**config.mk**
```make
export PLATFORM = asap7
export DESIGN_NAME = pipeline_seq_mc
export DESIGN_NICKNAME = d
export VERILOG_FILES = /design/src/rtl/pipeline_seq_mc.sv
export SDC_FILE = /design/constraint.sdc
export NUM_CORES = 1
export LEC_CHECK = 0
export ABC_AREA = 1
export BUFFER_PORTS_ARGS = -buffer_cell BUFx2_ASAP7_75t_R
export CORE_ASPECT_RATIO = 0.6
export CORE_MARGIN = 1.5
export CORE_UTILIZATION = 35
export CORNER = TC
export CTS_CLUSTER_DIAMETER = 20
export DETAILED_ROUTE_END_ITERATION = 10
export GPL_TIMING_DRIVEN = 0
export PLACE_DENSITY = 0.55
export SETUP_SLACK_MARGIN = 10.0
export SKIP_CTS_REPAIR_TIMING = 1
export SYNTH_ARGS = -nofsm -noshare
export SYNTH_HDL_FRONTEND = slang
export SYNTH_SLANG_ARGS = --single-unit
```
**constraint.sdc**
```tcl
# times in ps, capacitances in fF
create_clock -name clk -period 810 [get_ports clk]
set_clock_uncertainty 15 [all_clocks]
set_input_delay 162 -clock clk [delete_from_list [all_inputs] [get_ports clk]]
set_output_delay 162 -clock clk [all_outputs]
set_load 1 [all_outputs]
```
**src/rtl/pipeline_seq_mc.sv**
```systemverilog
// Multi-lane pipeline sequencer: buffers sample frames in a small FIFO, issues each lane
// to the shared DSP core with a tick/ready handshake and gathers the results per frame.
module pipeline_seq_mc #(
  parameter int data_width     = 16,
  parameter int n_lanes        = 2,
  parameter int fifo_depth     = 4,
  parameter int timeout_cycles = 4096,
  parameter int ctr_width      = 32,
  localparam int lane_w  = (n_lanes > 1) ? $clog2(n_lanes) : 1,
  localparam int frame_w = n_lanes * data_width
) (
  input  logic                  clk,
  input  logic                  reset,
  input  logic [frame_w-1:0]    in_frame,
  input  logic                  in_valid,
  output logic                  in_ready,
  output logic                  core_tick,
  output logic [data_width-1:0] core_sample,
  output logic [lane_w-1:0]     core_lane,
  input  logic                  core_ready,
  input  logic [data_width-1:0] core_result,
  output logic [frame_w-1:0]    out_frame,
  output logic                  out_valid,
  output logic [ctr_width-1:0]  frame_ctr,
  output logic [ctr_width-1:0]  overrun_ctr,
  output logic                  overrun,
  output logic                  error,
  input  logic                  clear_error,
  output logic [2:0]            dbg_state
);
  localparam int ptr_w = (fifo_depth > 1) ? $clog2(fifo_depth) : 1;
  localparam int tmr_w = (timeout_cycles > 1) ? $clog2(timeout_cycles) : 1;
  localparam logic [tmr_w-1:0] tmr_max = tmr_w'(timeout_cycles - 1);
  localparam logic [ptr_w:0]   cnt_full = (ptr_w + 1)'(fifo_depth);

  typedef enum logic [2:0] {
    S_IDLE  = 3'd0,
    S_ISSUE = 3'd1,
    S_ARM   = 3'd2,
    S_WAIT  = 3'd3,
    S_DONE  = 3'd4,
    S_FAULT = 3'd5
  } state_t;

  state_t state_q, state_d;

  logic [frame_w-1:0]    mem_q [fifo_depth];
  logic [ptr_w-1:0]      wr_ptr_q, rd_ptr_q;
  logic [ptr_w:0]        count_q, count_d;
  logic                  in_ready_q;
  logic [frame_w-1:0]    work_q;
  logic [lane_w-1:0]     lane_q;
  logic [tmr_w-1:0]      timer_q;
  logic [frame_w-1:0]    res_q, res_d;
  logic [frame_w-1:0]    out_frame_q;
  logic                  out_valid_q;
  logic [ctr_width-1:0]  frame_ctr_q, overrun_ctr_q;
  logic                  overrun_q, error_q;

  logic fifo_empty, fifo_full, push_req, push_ok, drop, pop;
  logic wait_hit, timeout_hit, lane_last;

  // Input side: a frame is taken on any cycle with in_valid high and in_ready high;
  // in_valid with in_ready low drops the frame unless the FIFO pops in that same cycle.
  // Core side: core_tick starts one lane, core_ready high in WAIT returns its result.
  assign fifo_empty = (count_q == '0);
  assign fifo_full  = (count_q == cnt_full);
  assign push_req   = in_valid && !clear_error;
  assign push_ok    = push_req && (!fifo_full || pop);
  assign drop       = push_req && fifo_full && !pop;
  assign lane_last  = (lane_q == lane_w'(n_lanes - 1));

  always_comb begin
    count_d = count_q;
    if (clear_error)          count_d = '0;
    else if (push_ok && !pop) count_d = count_q + 1'b1;
    else if (pop && !push_ok) count_d = count_q - 1'b1;
  end

  always_comb begin
    res_d = res_q;
    if (wait_hit) res_d[int'(lane_q)*data_width +: data_width] = core_result;
  end

  always_ff @(posedge clk or negedge reset) begin
    if (!reset) state_q <= S_IDLE;
    else        state_q <= state_d;
  end

  always_comb begin
    state_d = state_q;
    case (state_q)
      S_IDLE:  if (!fifo_empty) state_d = S_ISSUE;
      S_ISSUE: state_d = S_ARM;
      S_ARM:   state_d = S_WAIT;
      S_WAIT: begin
        if (wait_hit)         state_d = lane_last ? S_DONE : S_ISSUE;
        else if (timeout_hit) state_d = S_FAULT;
      end
      S_DONE:  state_d = S_IDLE;
      S_FAULT: state_d = S_FAULT;
      default: state_d = S_IDLE;
    endcase
    if (clear_error) state_d = S_IDLE;
  end

  always_comb begin
    core_tick   = 1'b0;
    pop         = 1'b0;
    wait_hit    = 1'b0;
    timeout_hit = 1'b0;
    case (state_q)
      S_IDLE:  pop = !fifo_empty && !clear_error;
      S_ISSUE: core_tick = 1'b1;
      S_WAIT: begin
        wait_hit    = core_ready;
        timeout_hit = !core_ready && (timer_q == tmr_max);
      end
      default: ;
    endcase
  end

  always_ff @(posedge clk) begin
    if (push_ok) mem_q[wr_ptr_q] <= in_frame;
  end

  always_ff @(posedge clk or negedge reset) begin
    if (!reset) begin
      wr_ptr_q      <= '0;
      rd_ptr_q      <= '0;
      count_q       <= '0;
      in_ready_q    <= 1'b1;
      work_q        <= '0;
      lane_q        <= '0;
      timer_q       <= '0;
      res_q         <= '0;
      out_frame_q   <= '0;
      out_valid_q   <= 1'b0;
      frame_ctr_q   <= '0;
      overrun_ctr_q <= '0;
      overrun_q     <= 1'b0;
      error_q       <= 1'b0;
    end else begin
      count_q     <= count_d;
      in_ready_q  <= (count_d != cnt_full);
      out_valid_q <= 1'b0;
      if (clear_error) begin
        wr_ptr_q      <= '0;
        rd_ptr_q      <= '0;
        error_q       <= 1'b0;
        overrun_q     <= 1'b0;
        overrun_ctr_q <= '0;
      end else begin
        if (push_ok) wr_ptr_q <= wr_ptr_q + 1'b1;
        if (pop) begin
          rd_ptr_q <= rd_ptr_q + 1'b1;
          work_q   <= mem_q[rd_ptr_q];
          lane_q   <= '0;
        end
        if (drop) begin
          overrun_q <= 1'b1;
          if (overrun_ctr_q != '1) overrun_ctr_q <= overrun_ctr_q + 1'b1;
        end
        if (timeout_hit) error_q <= 1'b1;
        if (state_q == S_ARM) timer_q <= '0;
        else if ((state_q == S_WAIT) && !core_ready && !timeout_hit) timer_q <= timer_q + 1'b1;
        res_q <= res_d;
        // The output frame is published on entry to DONE so it is valid with out_valid.
        if (wait_hit) begin
          if (lane_last) begin
            out_frame_q <= res_d;
            out_valid_q <= 1'b1;
            frame_ctr_q <= frame_ctr_q + 1'b1;
          end else begin
            lane_q <= lane_q + 1'b1;
          end
        end
      end
    end
  end

  assign in_ready    = in_ready_q;
  assign core_sample = work_q[int'(lane_q)*data_width +: data_width];
  assign core_lane   = lane_q;
  assign out_frame   = out_frame_q;
  assign out_valid   = out_valid_q;
  assign frame_ctr   = frame_ctr_q;
  assign overrun_ctr = overrun_ctr_q;
  assign overrun     = overrun_q;
  assign error       = error_q;
  assign dbg_state   = state_q;

endmodule

```
==> results of run 1 <==
where the power goes:
group	switching [mW]	internal [mW]	total, mW
registers	0.108	0.627	0.736
logic	0.265	0.282	0.547
clock network	0.162	0.165	0.327
worst min-delay path by stage:
| stage | slack [ps] | startpoint | end | cells after the start |
|---|---|---|---|---|
| final | 41 | timer_q[9] | timer_q[9] | 1 |
| after CTS | 41 | work_q[9] | work_q[9] | 1 |
| after global placement | 41 | timer_q[2] | timer_q[2] | 1 |
| after global routing | 42 | work_q[14] | work_q[14] | 1 |
| after detailed placement | 42 | work_q[10] | work_q[10] | 1 |
| after floorplan | 40 | work_q[0] | work_q[0] | 1 |
registers in the layout, indices dropped and copies added (netlist names), 3 cells and up:
name,count
work_q,32
res_q,16
out_frame,32
timer_q,12
mem_q,128
frame_ctr,32
count_q,3
dbg_state,3
overrun_ctr,32
Yosys cell counts (all sizes together):
library cell  number  area, um2
OAI21             86       10.0
AO21             276       24.1
NOR2             191       17.2
AND3              21       1.84
NOR3              11       1.76
DFFHQN           128       37.3
NAND3             22       3.79
NAND2            174       15.6
OR4               21       2.14
AOI211             2      0.350
BUF               86       7.86
DFFASRHQN        171       64.8
OA21             107       10.9
OR2                2      0.175
XOR2              46       7.38
AOI21             31       3.62
AO32               2      0.233
OR3               14       1.22
INV              174       7.73
AND4               4      0.408
AND2              39       3.41
TIEHI              1     0.0437
logic make-up (layout without fill, tap and decap cells):
logic type | count (synthesis) | in the layout | synth area share [%]
other | 1 | 171 | 0.0197
xor gates and xnor gates | 46 | 46 | 3.32
and+or+nand+nor | 499 | 499 | 21.4
DFF | 299 | 299 | 46.0
buffers and inverters | 260 | 464 | 7.02
AOI/OAI and AO/OA | 504 | 504 | 22.2
per-layer routing:
| metal | wire [um] | vias to the layer above | global-route usage (%) |
|---|---|---|---|
| M4 | 456 | 178 | 1.76 |
| M6 | 0 | 0 | 0 |
| M3 | 2310 | 891 | 14.1 |
| M5 | 220 | 2 | 1.85 |
| M1 | - | 5757 | - |
| M2 | 2660 | 9034 | 23.0 |
| M7 | 0 | - | 0 |
cell type report:
class | count | area, um2
plain buffers | 86 | 7.86
clock buffers | 22 | 6.14
clock inverters | 7 | 0.860
fillers | 3138 | 367
inverters | 174 | 7.73
multi-input cells | 1049 | 104
flip-flops and latches | 299 | 102
well taps | 178 | 5.19
tie cells | 171 | 7.48
repair buffers | 175 | 13.9
worst register-to-register path: cells and delay by family (launching register included):
kind	cells	stage delay, ps
AND/OR/NAND/NOR	4	111
flip-flops	1	87
buffers and inverters	3	82
AO/OA/AOI/OAI	3	68
through the flow:
step	power (mW)	utilization, %	setup WS (ps)
CTS	1.62	41.1	293
detailed placement	1.29	39.9	351
finish	1.61	41.1	302
global placement	1.29	39.7	150
floorplan	1.16	-	394
global route	1.67	41.1	285
==> flow_metrics.tcl, run 1 <==
set metrics [dict create \
    ys_types 31 \
    layout_commonest_cell "AO21x1" \
    clk_pin_slew_ps 18 \
    place_congestion 0.588 \
    dp_cells 2132 \
    grt_max_degree 64 \
    ios 174 \
    grt_pass1_wl_mm 8.40 \
    cts_buffers 17 \
    drt-initial-drc-count 307 \
    holdWs_ps 41.0 \
    cts.path.max_buffers 3 \
    period_needed_ps 508 \
    drive_above_1_share_pct 25.5 \
    final_cell_mix "276 x AO21x1, 229 x BUFx2, 183 x NOR2x1, 171 x DFFASRHQNx1, 171 x TIEHIx1" \
    cts_max_level 1 \
    finalSetupTns_ps 0 \
    final-instance-count-excl-fill 2161 \
    crit_type "flop to primary output" \
    synthCells 1609 \
    fmax_ghz 1.97 \
    maxSlewViolCount 0 \
    slowest_stage "DFFASRHQNx1" \
    cp-startpoint "core_lane" \
    setup_viol 0 \
    syn_avg_cell_area_um2 0.138 \
    start_kind "flop" \
    rr_worst_depth 10 \
    clock-sinks 299 \
    critical_path_peak_fanout 10 \
    seq_area_frac_synth_pct 46.0 \
    maxCapViolCount 0 \
    grt_usage_pct 8.25 \
    vias 15862 \
    tritoncts "done" \
    holdCritPathClass "flop to flop" \
    ff2ff_setup_slack_ps 429 \
    rsz0062_at_grt "no" \
    clockRootBuffer "BUFx8" \
    worstSetupEndpoint "core_sample[11]" \
    r2r-start "dbg_state[2]" \
    die_h_um 22.5 \
    crit_family "buffers and inverters" \
    totalWireLength_mm 5.65 \
    p_leak_nw 207 \
    post_drt_wl_per_cell_um 2.61 \
    core_um2 622 \
    syn_area_um2 222 \
    tightest_slew_ps 137 \
    clk_latency_ps 88 \
    place_area_um2 248 \
    max_stage_delay_ps 54 \
    pwr_density_cell_nw_per_um2 6300 \
    post-route-period-util_pct 62.7 \
    hold_viol_final 0 \
    crit_chain "BUFx2 -> BUFx2 -> BUFx2 -> NOR2x1 -> AO21x1 -> BUFx2" \
    slew_headroom_pct 57.3 \
    die_width_um 35.5 \
    status "finished clean" \
    antenna_cells 0 \
    rows 71 \
    vdd_drop_max_uv 3250 \
    syn2layout_area_growth_pct 15.1 \
    worstPathRequired_ps 633 \
    dp_hpwl_mm 4.31 \
    r2r-end "overrun_ctr[16]" \
    grt_pass1_vias 14155 \
    grt_overflow 0 \
    die_area_um2 799 \
    final_antenna_net_count 0 \
    initial_core_util_pct 35.7 \
    critPathCaptureType "primary output" \
    yosysWarnings 1 \
    fin_area_um2 255 \
    worst-path-buf-inv 4 \
    drc 0 \
    dr.pass1.iters 4 \
    crit_cells 6 \
    via_per_inst 7.34 \
    cp.arrival_ps 331 \
    ys_ff_latch 299 \
    cp_common_cell "BUFx2" \
    io_buffers 172 \
    final_nets 2026 \
]
No activity file was read; power rests on OpenSTA's default activity.
==> run 2: changes to the inputs <==
ABC_AREA = 0   (was 1)
clock period = 500 ps   (was 810 ps; I/O delays follow)
==> run 2 against run 1 <==
- die area is 5.9% lower
- clock-buffer cell count is 2 higher
- clock power is 50% higher
- combinational power is 6.2% higher
- setup slack worse by 270 ps
- critical endpoint is now core_sample[6]
- largest power group unchanged
==> flow_metrics.tcl, run 2 <==
set metrics [dict create \
    status "finished clean" \
    cts_max_level 1 \
    drt-m2-wl_mm 2.39 \
    ys_types 31 \
    syn2layout_area_growth_pct 15.6 \
    multi_input_area_um2 89.4 \
    place_ws_ps 29.8 \
    cp.arrival_ps 356 \
    final_nets 1898 \
    maxCapViolCount 0 \
    rr_worst_depth 10 \
    core_um2 584 \
    vias 15136 \
    async_flop_share_pct 57.2 \
    drt-initial-drc-count 312 \
    drc 0 \
    final_cell_mix "269 x BUFx2, 188 x INVx1, 183 x AO21x1, 171 x DFFASRHQNx1, 171 x TIEHIx1" \
    seq_area_frac_synth_pct 49.3 \
    synth_largest_area_cell "DFFASRHQNx1" \
    antenna_cells 0 \
    die_width_um 34.4 \
    netlist.area_leader.share_pct 31.3 \
    seq_area_um2 102 \
    syn_area_um2 207 \
    ff2ff_setup_slack_ps 42 \
    clk_pin_slew_ps 17 \
    rsz0062_at_grt "no" \
    r2r-end "overrun_ctr[12]" \
    critPathCaptureType "primary output" \
    tritoncts "done" \
    synth.most_common_cell "INVx1" \
    top_layer_used "M6" \
    grt_pass1_vias 13456 \
    critical_path_peak_fanout 10 \
    rows 69 \
    grt_max_degree 64 \
    hold_viol_final 0 \
    dr.pass1.iters 4 \
    cts_buffers 17 \
    synthCells 1482 \
    layout_commonest_cell "BUFx2" \
    fill_cells 2948 \
    final_antenna_net_count 0 \
    maxSlewViolCount 0 \
    pwr_density_cell_nw_per_um2 8670 \
    syn_avg_cell_area_um2 0.140 \
    final_util_pct 41.0 \
    grt_pass1_wl_mm 7.85 \
    start_kind "flop" \
    synthTopCellsByCount "188 x INVx1, 183 x AO21x1, 171 x DFFASRHQNx1" \
    holdCritPathClass "input port to async pin" \
    clk_latency_ps 88 \
    r2r-start "overrun_ctr[0]" \
    post_drt_wl_per_cell_um 2.58 \
    place_congestion 0.563 \
    synth_area_leaders "DFFASRHQNx1 31%, DFFHQNx1 18%, AO21x1 7.7%" \
    via_per_inst 7.46 \
    period_needed_ps 471 \
    p_leak_nw 186 \
    setup_viol 0 \
    wl_m4_um 499 \
    drive_above_1_share_pct 28.6 \
    finalWorstSetupSlack_ps 29.4 \
    vdd_drop_max_uv 3000 \
    worstPathRequired_ps 385 \
    dp_hpwl_mm 3.89 \
    fmax_ghz 2.13 \
    totalWireLength_mm 5.22 \
    tightest_slew_ps 160 \
    clockRootBuffer "BUFx8" \
    m3WireLength_mm 2.13 \
    top_register "mem_q" \
    slew_headroom_pct 49.9 \
    cts.path.max_buffers 3 \
    initial_core_util_pct 35.4 \
    yosysWarnings 1 \
    die_h_um 21.8 \
    crit_type "flop to primary output" \
    ys_ff_latch 299 \
    largest_register_ffs 128 \
    grt_usage_pct 8.15 \
    io_buffers 172 \
    ios 174 \
    grt_overflow 0 \
    synth_flop_cell "DFFASRHQNx1" \
    clock-sinks 299 \
    post-route-period-util_pct 94.1 \
    die_area_um2 752 \
]
==> run 2: cell types whose count changed after synthesis, sizes merged, moves of 20 or more <==
| cell | delta |
|---|---|
| AO21 | -93 |
| NOR2 | -87 |
| NAND2 | -86 |
| OA211 | +68 |
| OA21 | -64 |
| AND4 | +54 |
| XOR2 | -46 |
| OAI21 | -45 |
| AOI21 | +42 |
| XNOR2 | +37 |
| AND2 | +25 |
| NAND3 | -20 |
| OR3 | +20 |
==> run 2: final cells by class <==
type                            instances  share of cell area (%)
Buffer                                 99                    3.05
Multi-Input combinational cell        894                    37.3
Clock inverter                          5                   0.280
Sequential cell                       299                    42.6
Clock buffer                           24                    2.37
Timing Repair Buffer                  174                    5.62
Tap cell                              173                    2.11
Tie cell                              171                    3.12
Inverter                              189                    3.46
==> run 2: worst max path at each step <==
stage / from / slack (ps) / endpoint / cells after the start
2_1_floorplan: clear_error / 57 / frame_ctr[30] / 9
3_3_place_gp: reset / -98 / in_ready / 1
3_5_place_dp: core_ready / 30 / frame_ctr[30] / 9
4_1_cts: core_lane / -3 / core_sample[6] / 6
5_1_grt: core_lane / 10 / core_sample[6] / 6
6_report: core_lane / 29 / core_sample[6] / 6
==> run 2: worst max-delay path: stages, from the launching register on <==
cell and delay (ps):
DFFASRHQNx1 60, BUFx2 36, INVx1 36, BUFx3 40, BUFx3 44, AOI21x1 20, BUFx2 24
==> run 2: metal layers <==
metal	track usage [%]	up-vias
M1	-	5506
M2	22.5	8507
M3	13.7	952
M4	2.27	169
M5	1.85	2
M6	0	0
M7	0	-
==> run 2: where the power goes <==
part           leakage (nW)  internal [mW]  switching (mW)
registers              58.7          0.881           0.122
logic                   118          0.314           0.267
clock network          9.23          0.240           0.253
total                   186           1.43           0.641
==> run 2: logic make-up (layout without fill, tap and decap cells) <==
| family | after synthesis | count (layout) | share of synthesized area, % |
|---|---|---|---|
| compound gates | 422 | 422 | 21.0 |
| xor+xnor | 37 | 37 | 2.87 |
| buf+inv | 288 | 491 | 7.51 |
| flops | 299 | 299 | 49.3 |
| other cells | 1 | 171 | 0.0211 |
| simple gates | 435 | 435 | 19.3 |
==> run 2: per-stage QoR <==
stage | std cells | total power, mW | setup TNS (ps) | cell area (um2) | hold slack, ps
final | 2028 | 2.08 | 0 | 240 | 10.0
after global routing | 2028 | 2.15 | 0 | 240 | 8.75
after CTS | 2028 | 2.09 | -4.21 | 239 | 12.2
after detailed placement | 1999 | 1.60 | 0 | 233 | 41.6
after global placement | 1997 | 1.60 | -97.5 | 232 | 41.1
after floorplan | 1652 | 1.46 | 0 | 215 | 39.7
==> run 3: changes to the inputs <==
RECOVER_POWER = 25   (was not set)
==> run 3 against run 2 <==
- the run now ends with max-slew violations unresolved
- sequential share of layout area increased by 0.14 points
- combinational power about the same
- utilization decreased by 0.13 points
- setup slack unchanged
- critical path type unchanged
- critical endpoint unchanged
- largest power group unchanged
- highest routed layer unchanged
==> flow_metrics.tcl, run 3 (synthesis gave the netlist of run 2 again) <==
set metrics [dict create \
    finalSetupTns_ps 0 \
    post-route-period-util_pct 94.1 \
    start_kind "flop" \
    grt_overflow 0 \
    syn2layout_area_growth_pct 15.2 \
    crit_chain "BUFx2 -> INVx1 -> BUFx3 -> BUFx3 -> AOI21x1 -> BUFx2" \
    die_width_um 34.4 \
    critical_path_peak_fanout 10 \
    cts.path.max_buffers 3 \
    dp_hpwl_mm 3.89 \
    r2r-start "overrun_ctr[0]" \
    drc 0 \
    final_antenna_net_count 0 \
    dp_cells 1999 \
    antenna_cells 0 \
    grt_max_degree 64 \
    cp.arrival_ps 356 \
    vdd_drop_max_uv 3000 \
    worst-path-buf-inv 5 \
    final_cell_mix "272 x BUFx2, 188 x INVx1, 183 x AO21x1, 171 x DFFASRHQNx1, 171 x TIEHIx1" \
    violations "max-slew violations" \
    crit_family "buffers and inverters" \
    rsz0062_at_grt "no" \
    critPathCaptureType "primary output" \
    finalWorstSetupSlack_ps 29.4 \
    max_stage_delay_ps 60 \
    slowest_stage "DFFASRHQNx1" \
    drt-initial-drc-count 312 \
    tightest_slew_ps 329 \
    status "complete, but fails checks" \
    clk_pin_slew_ps 18 \
    cts_buffers 17 \
    place_congestion 0.563 \
    power.total_mw 2.07 \
    initial_core_util_pct 35.4 \
    slew_headroom_pct -2.87 \
    grt_pass1_vias 13456 \
    rows 69 \
    ios 174 \
    tritoncts "done" \
    pwr_density_cell_nw_per_um2 8690 \
    maxCapViolCount 0 \
    top_register "mem_q" \
    place_ws_ps 29.8 \
    fill_cells 2952 \
    via_per_inst 7.46 \
    clock-sinks 299 \
    post_drt_wl_per_cell_um 2.57 \
    layout_commonest_cell "BUFx2" \
    hp-start "core_result[2]" \
    final-instance-count-excl-fill 2028 \
    rr_worst_depth 10 \
    hold_viol_final 0 \
    clockRootBuffer "BUFx8" \
    p_leak_nw 184 \
    die_h_um 21.8 \
    ff2ff_setup_slack_ps 42 \
    holdCritPathClass "input port to flop" \
    crit_type "flop to primary output" \
    worstPathRequired_ps 385 \
    vias 15125 \
    setup_viol 0 \
    maxSlewViolCount 25 \
    drive_above_1_share_pct 28.6 \
    fmax_ghz 2.13 \
    die_area_um2 752 \
    core_um2 584 \
    r2r-end "overrun_ctr[12]" \
    holdWs_ps 20.2 \
    dr.pass1.iters 4 \
    largest_register_ffs 128 \
    holdPathEnd "out_frame[18]" \
    final_nets 1898 \
    grt_usage_pct 8.15 \
    totalWireLength_mm 5.22 \
    grt_pass1_wl_mm 7.85 \
    clk_latency_ps 88 \
    min_path_cells 3 \
    period_needed_ps 471 \
    io_buffers 172 \
    cts_max_level 1 \
]
==> run 3: changes by cell type in the layout (fill, tap and decap cells not counted) <==
cell and delta:
BUFx5 -1, BUFx2 +3, BUFx24 -2
==> run 3: stage by stage <==
step           utilization, %  instance area, um2
3_5_place_dp             39.9                 233
5_1_grt                  40.8                 239
3_3_place_gp             39.7                 232
4_1_cts                  41.0                 239
2_1_floorplan               -                 215
6_report                 40.8                 239
==> run 3: where the power goes <==
part | internal, mW | total [mW] | switching, mW | leakage, nW
combinational | 0.312 | 0.579 | 0.267 | 116
clock | 0.240 | 0.492 | 0.252 | 9.23
sequential | 0.881 | 1.00 | 0.122 | 58.7
total | 1.43 | 2.07 | 0.641 | 184
==> run 3: layer usage <==
metal	part of all wire [%]	GRT usage, %	wire (um)
M7	0	0	0
M6	0.057	0	3
M5	3.9	1.85	202
M4	9.5	2.27	497
M3	41	13.7	2130
M2	46	22.5	2390
==> run 3: worst min-delay path: stages <==
cell and delay (ps):
BUFx2 17, NAND2x1 12, OAI21x1 8
==> run 3: worst max-delay path by stage <==
| stage | startpoint | endpoint | depth (start not counted) |
|---|---|---|---|
| 3_3_place_gp | reset | in_ready | 1 |
| 2_1_floorplan | clear_error | frame_ctr[30] | 9 |
| 5_1_grt | core_lane | core_sample[6] | 6 |
| 3_5_place_dp | core_ready | frame_ctr[30] | 9 |
| 4_1_cts | core_lane | core_sample[6] | 6 |
| 6_report | core_lane | core_sample[6] | 6 |
==> run 3: cell type report <==
cell class	count	area, um2	share of cell area (%)
sequential	299	102	42.8
multi-input combinational	894	89.4	37.5
timing repair buffer	174	12.7	5.31
inverter	189	8.28	3.47
tie	171	7.48	3.13
buffer	99	7.30	3.06
clock buffer	24	5.67	2.38
tap	173	5.04	2.11
clock inverter	5	0.671	0.281
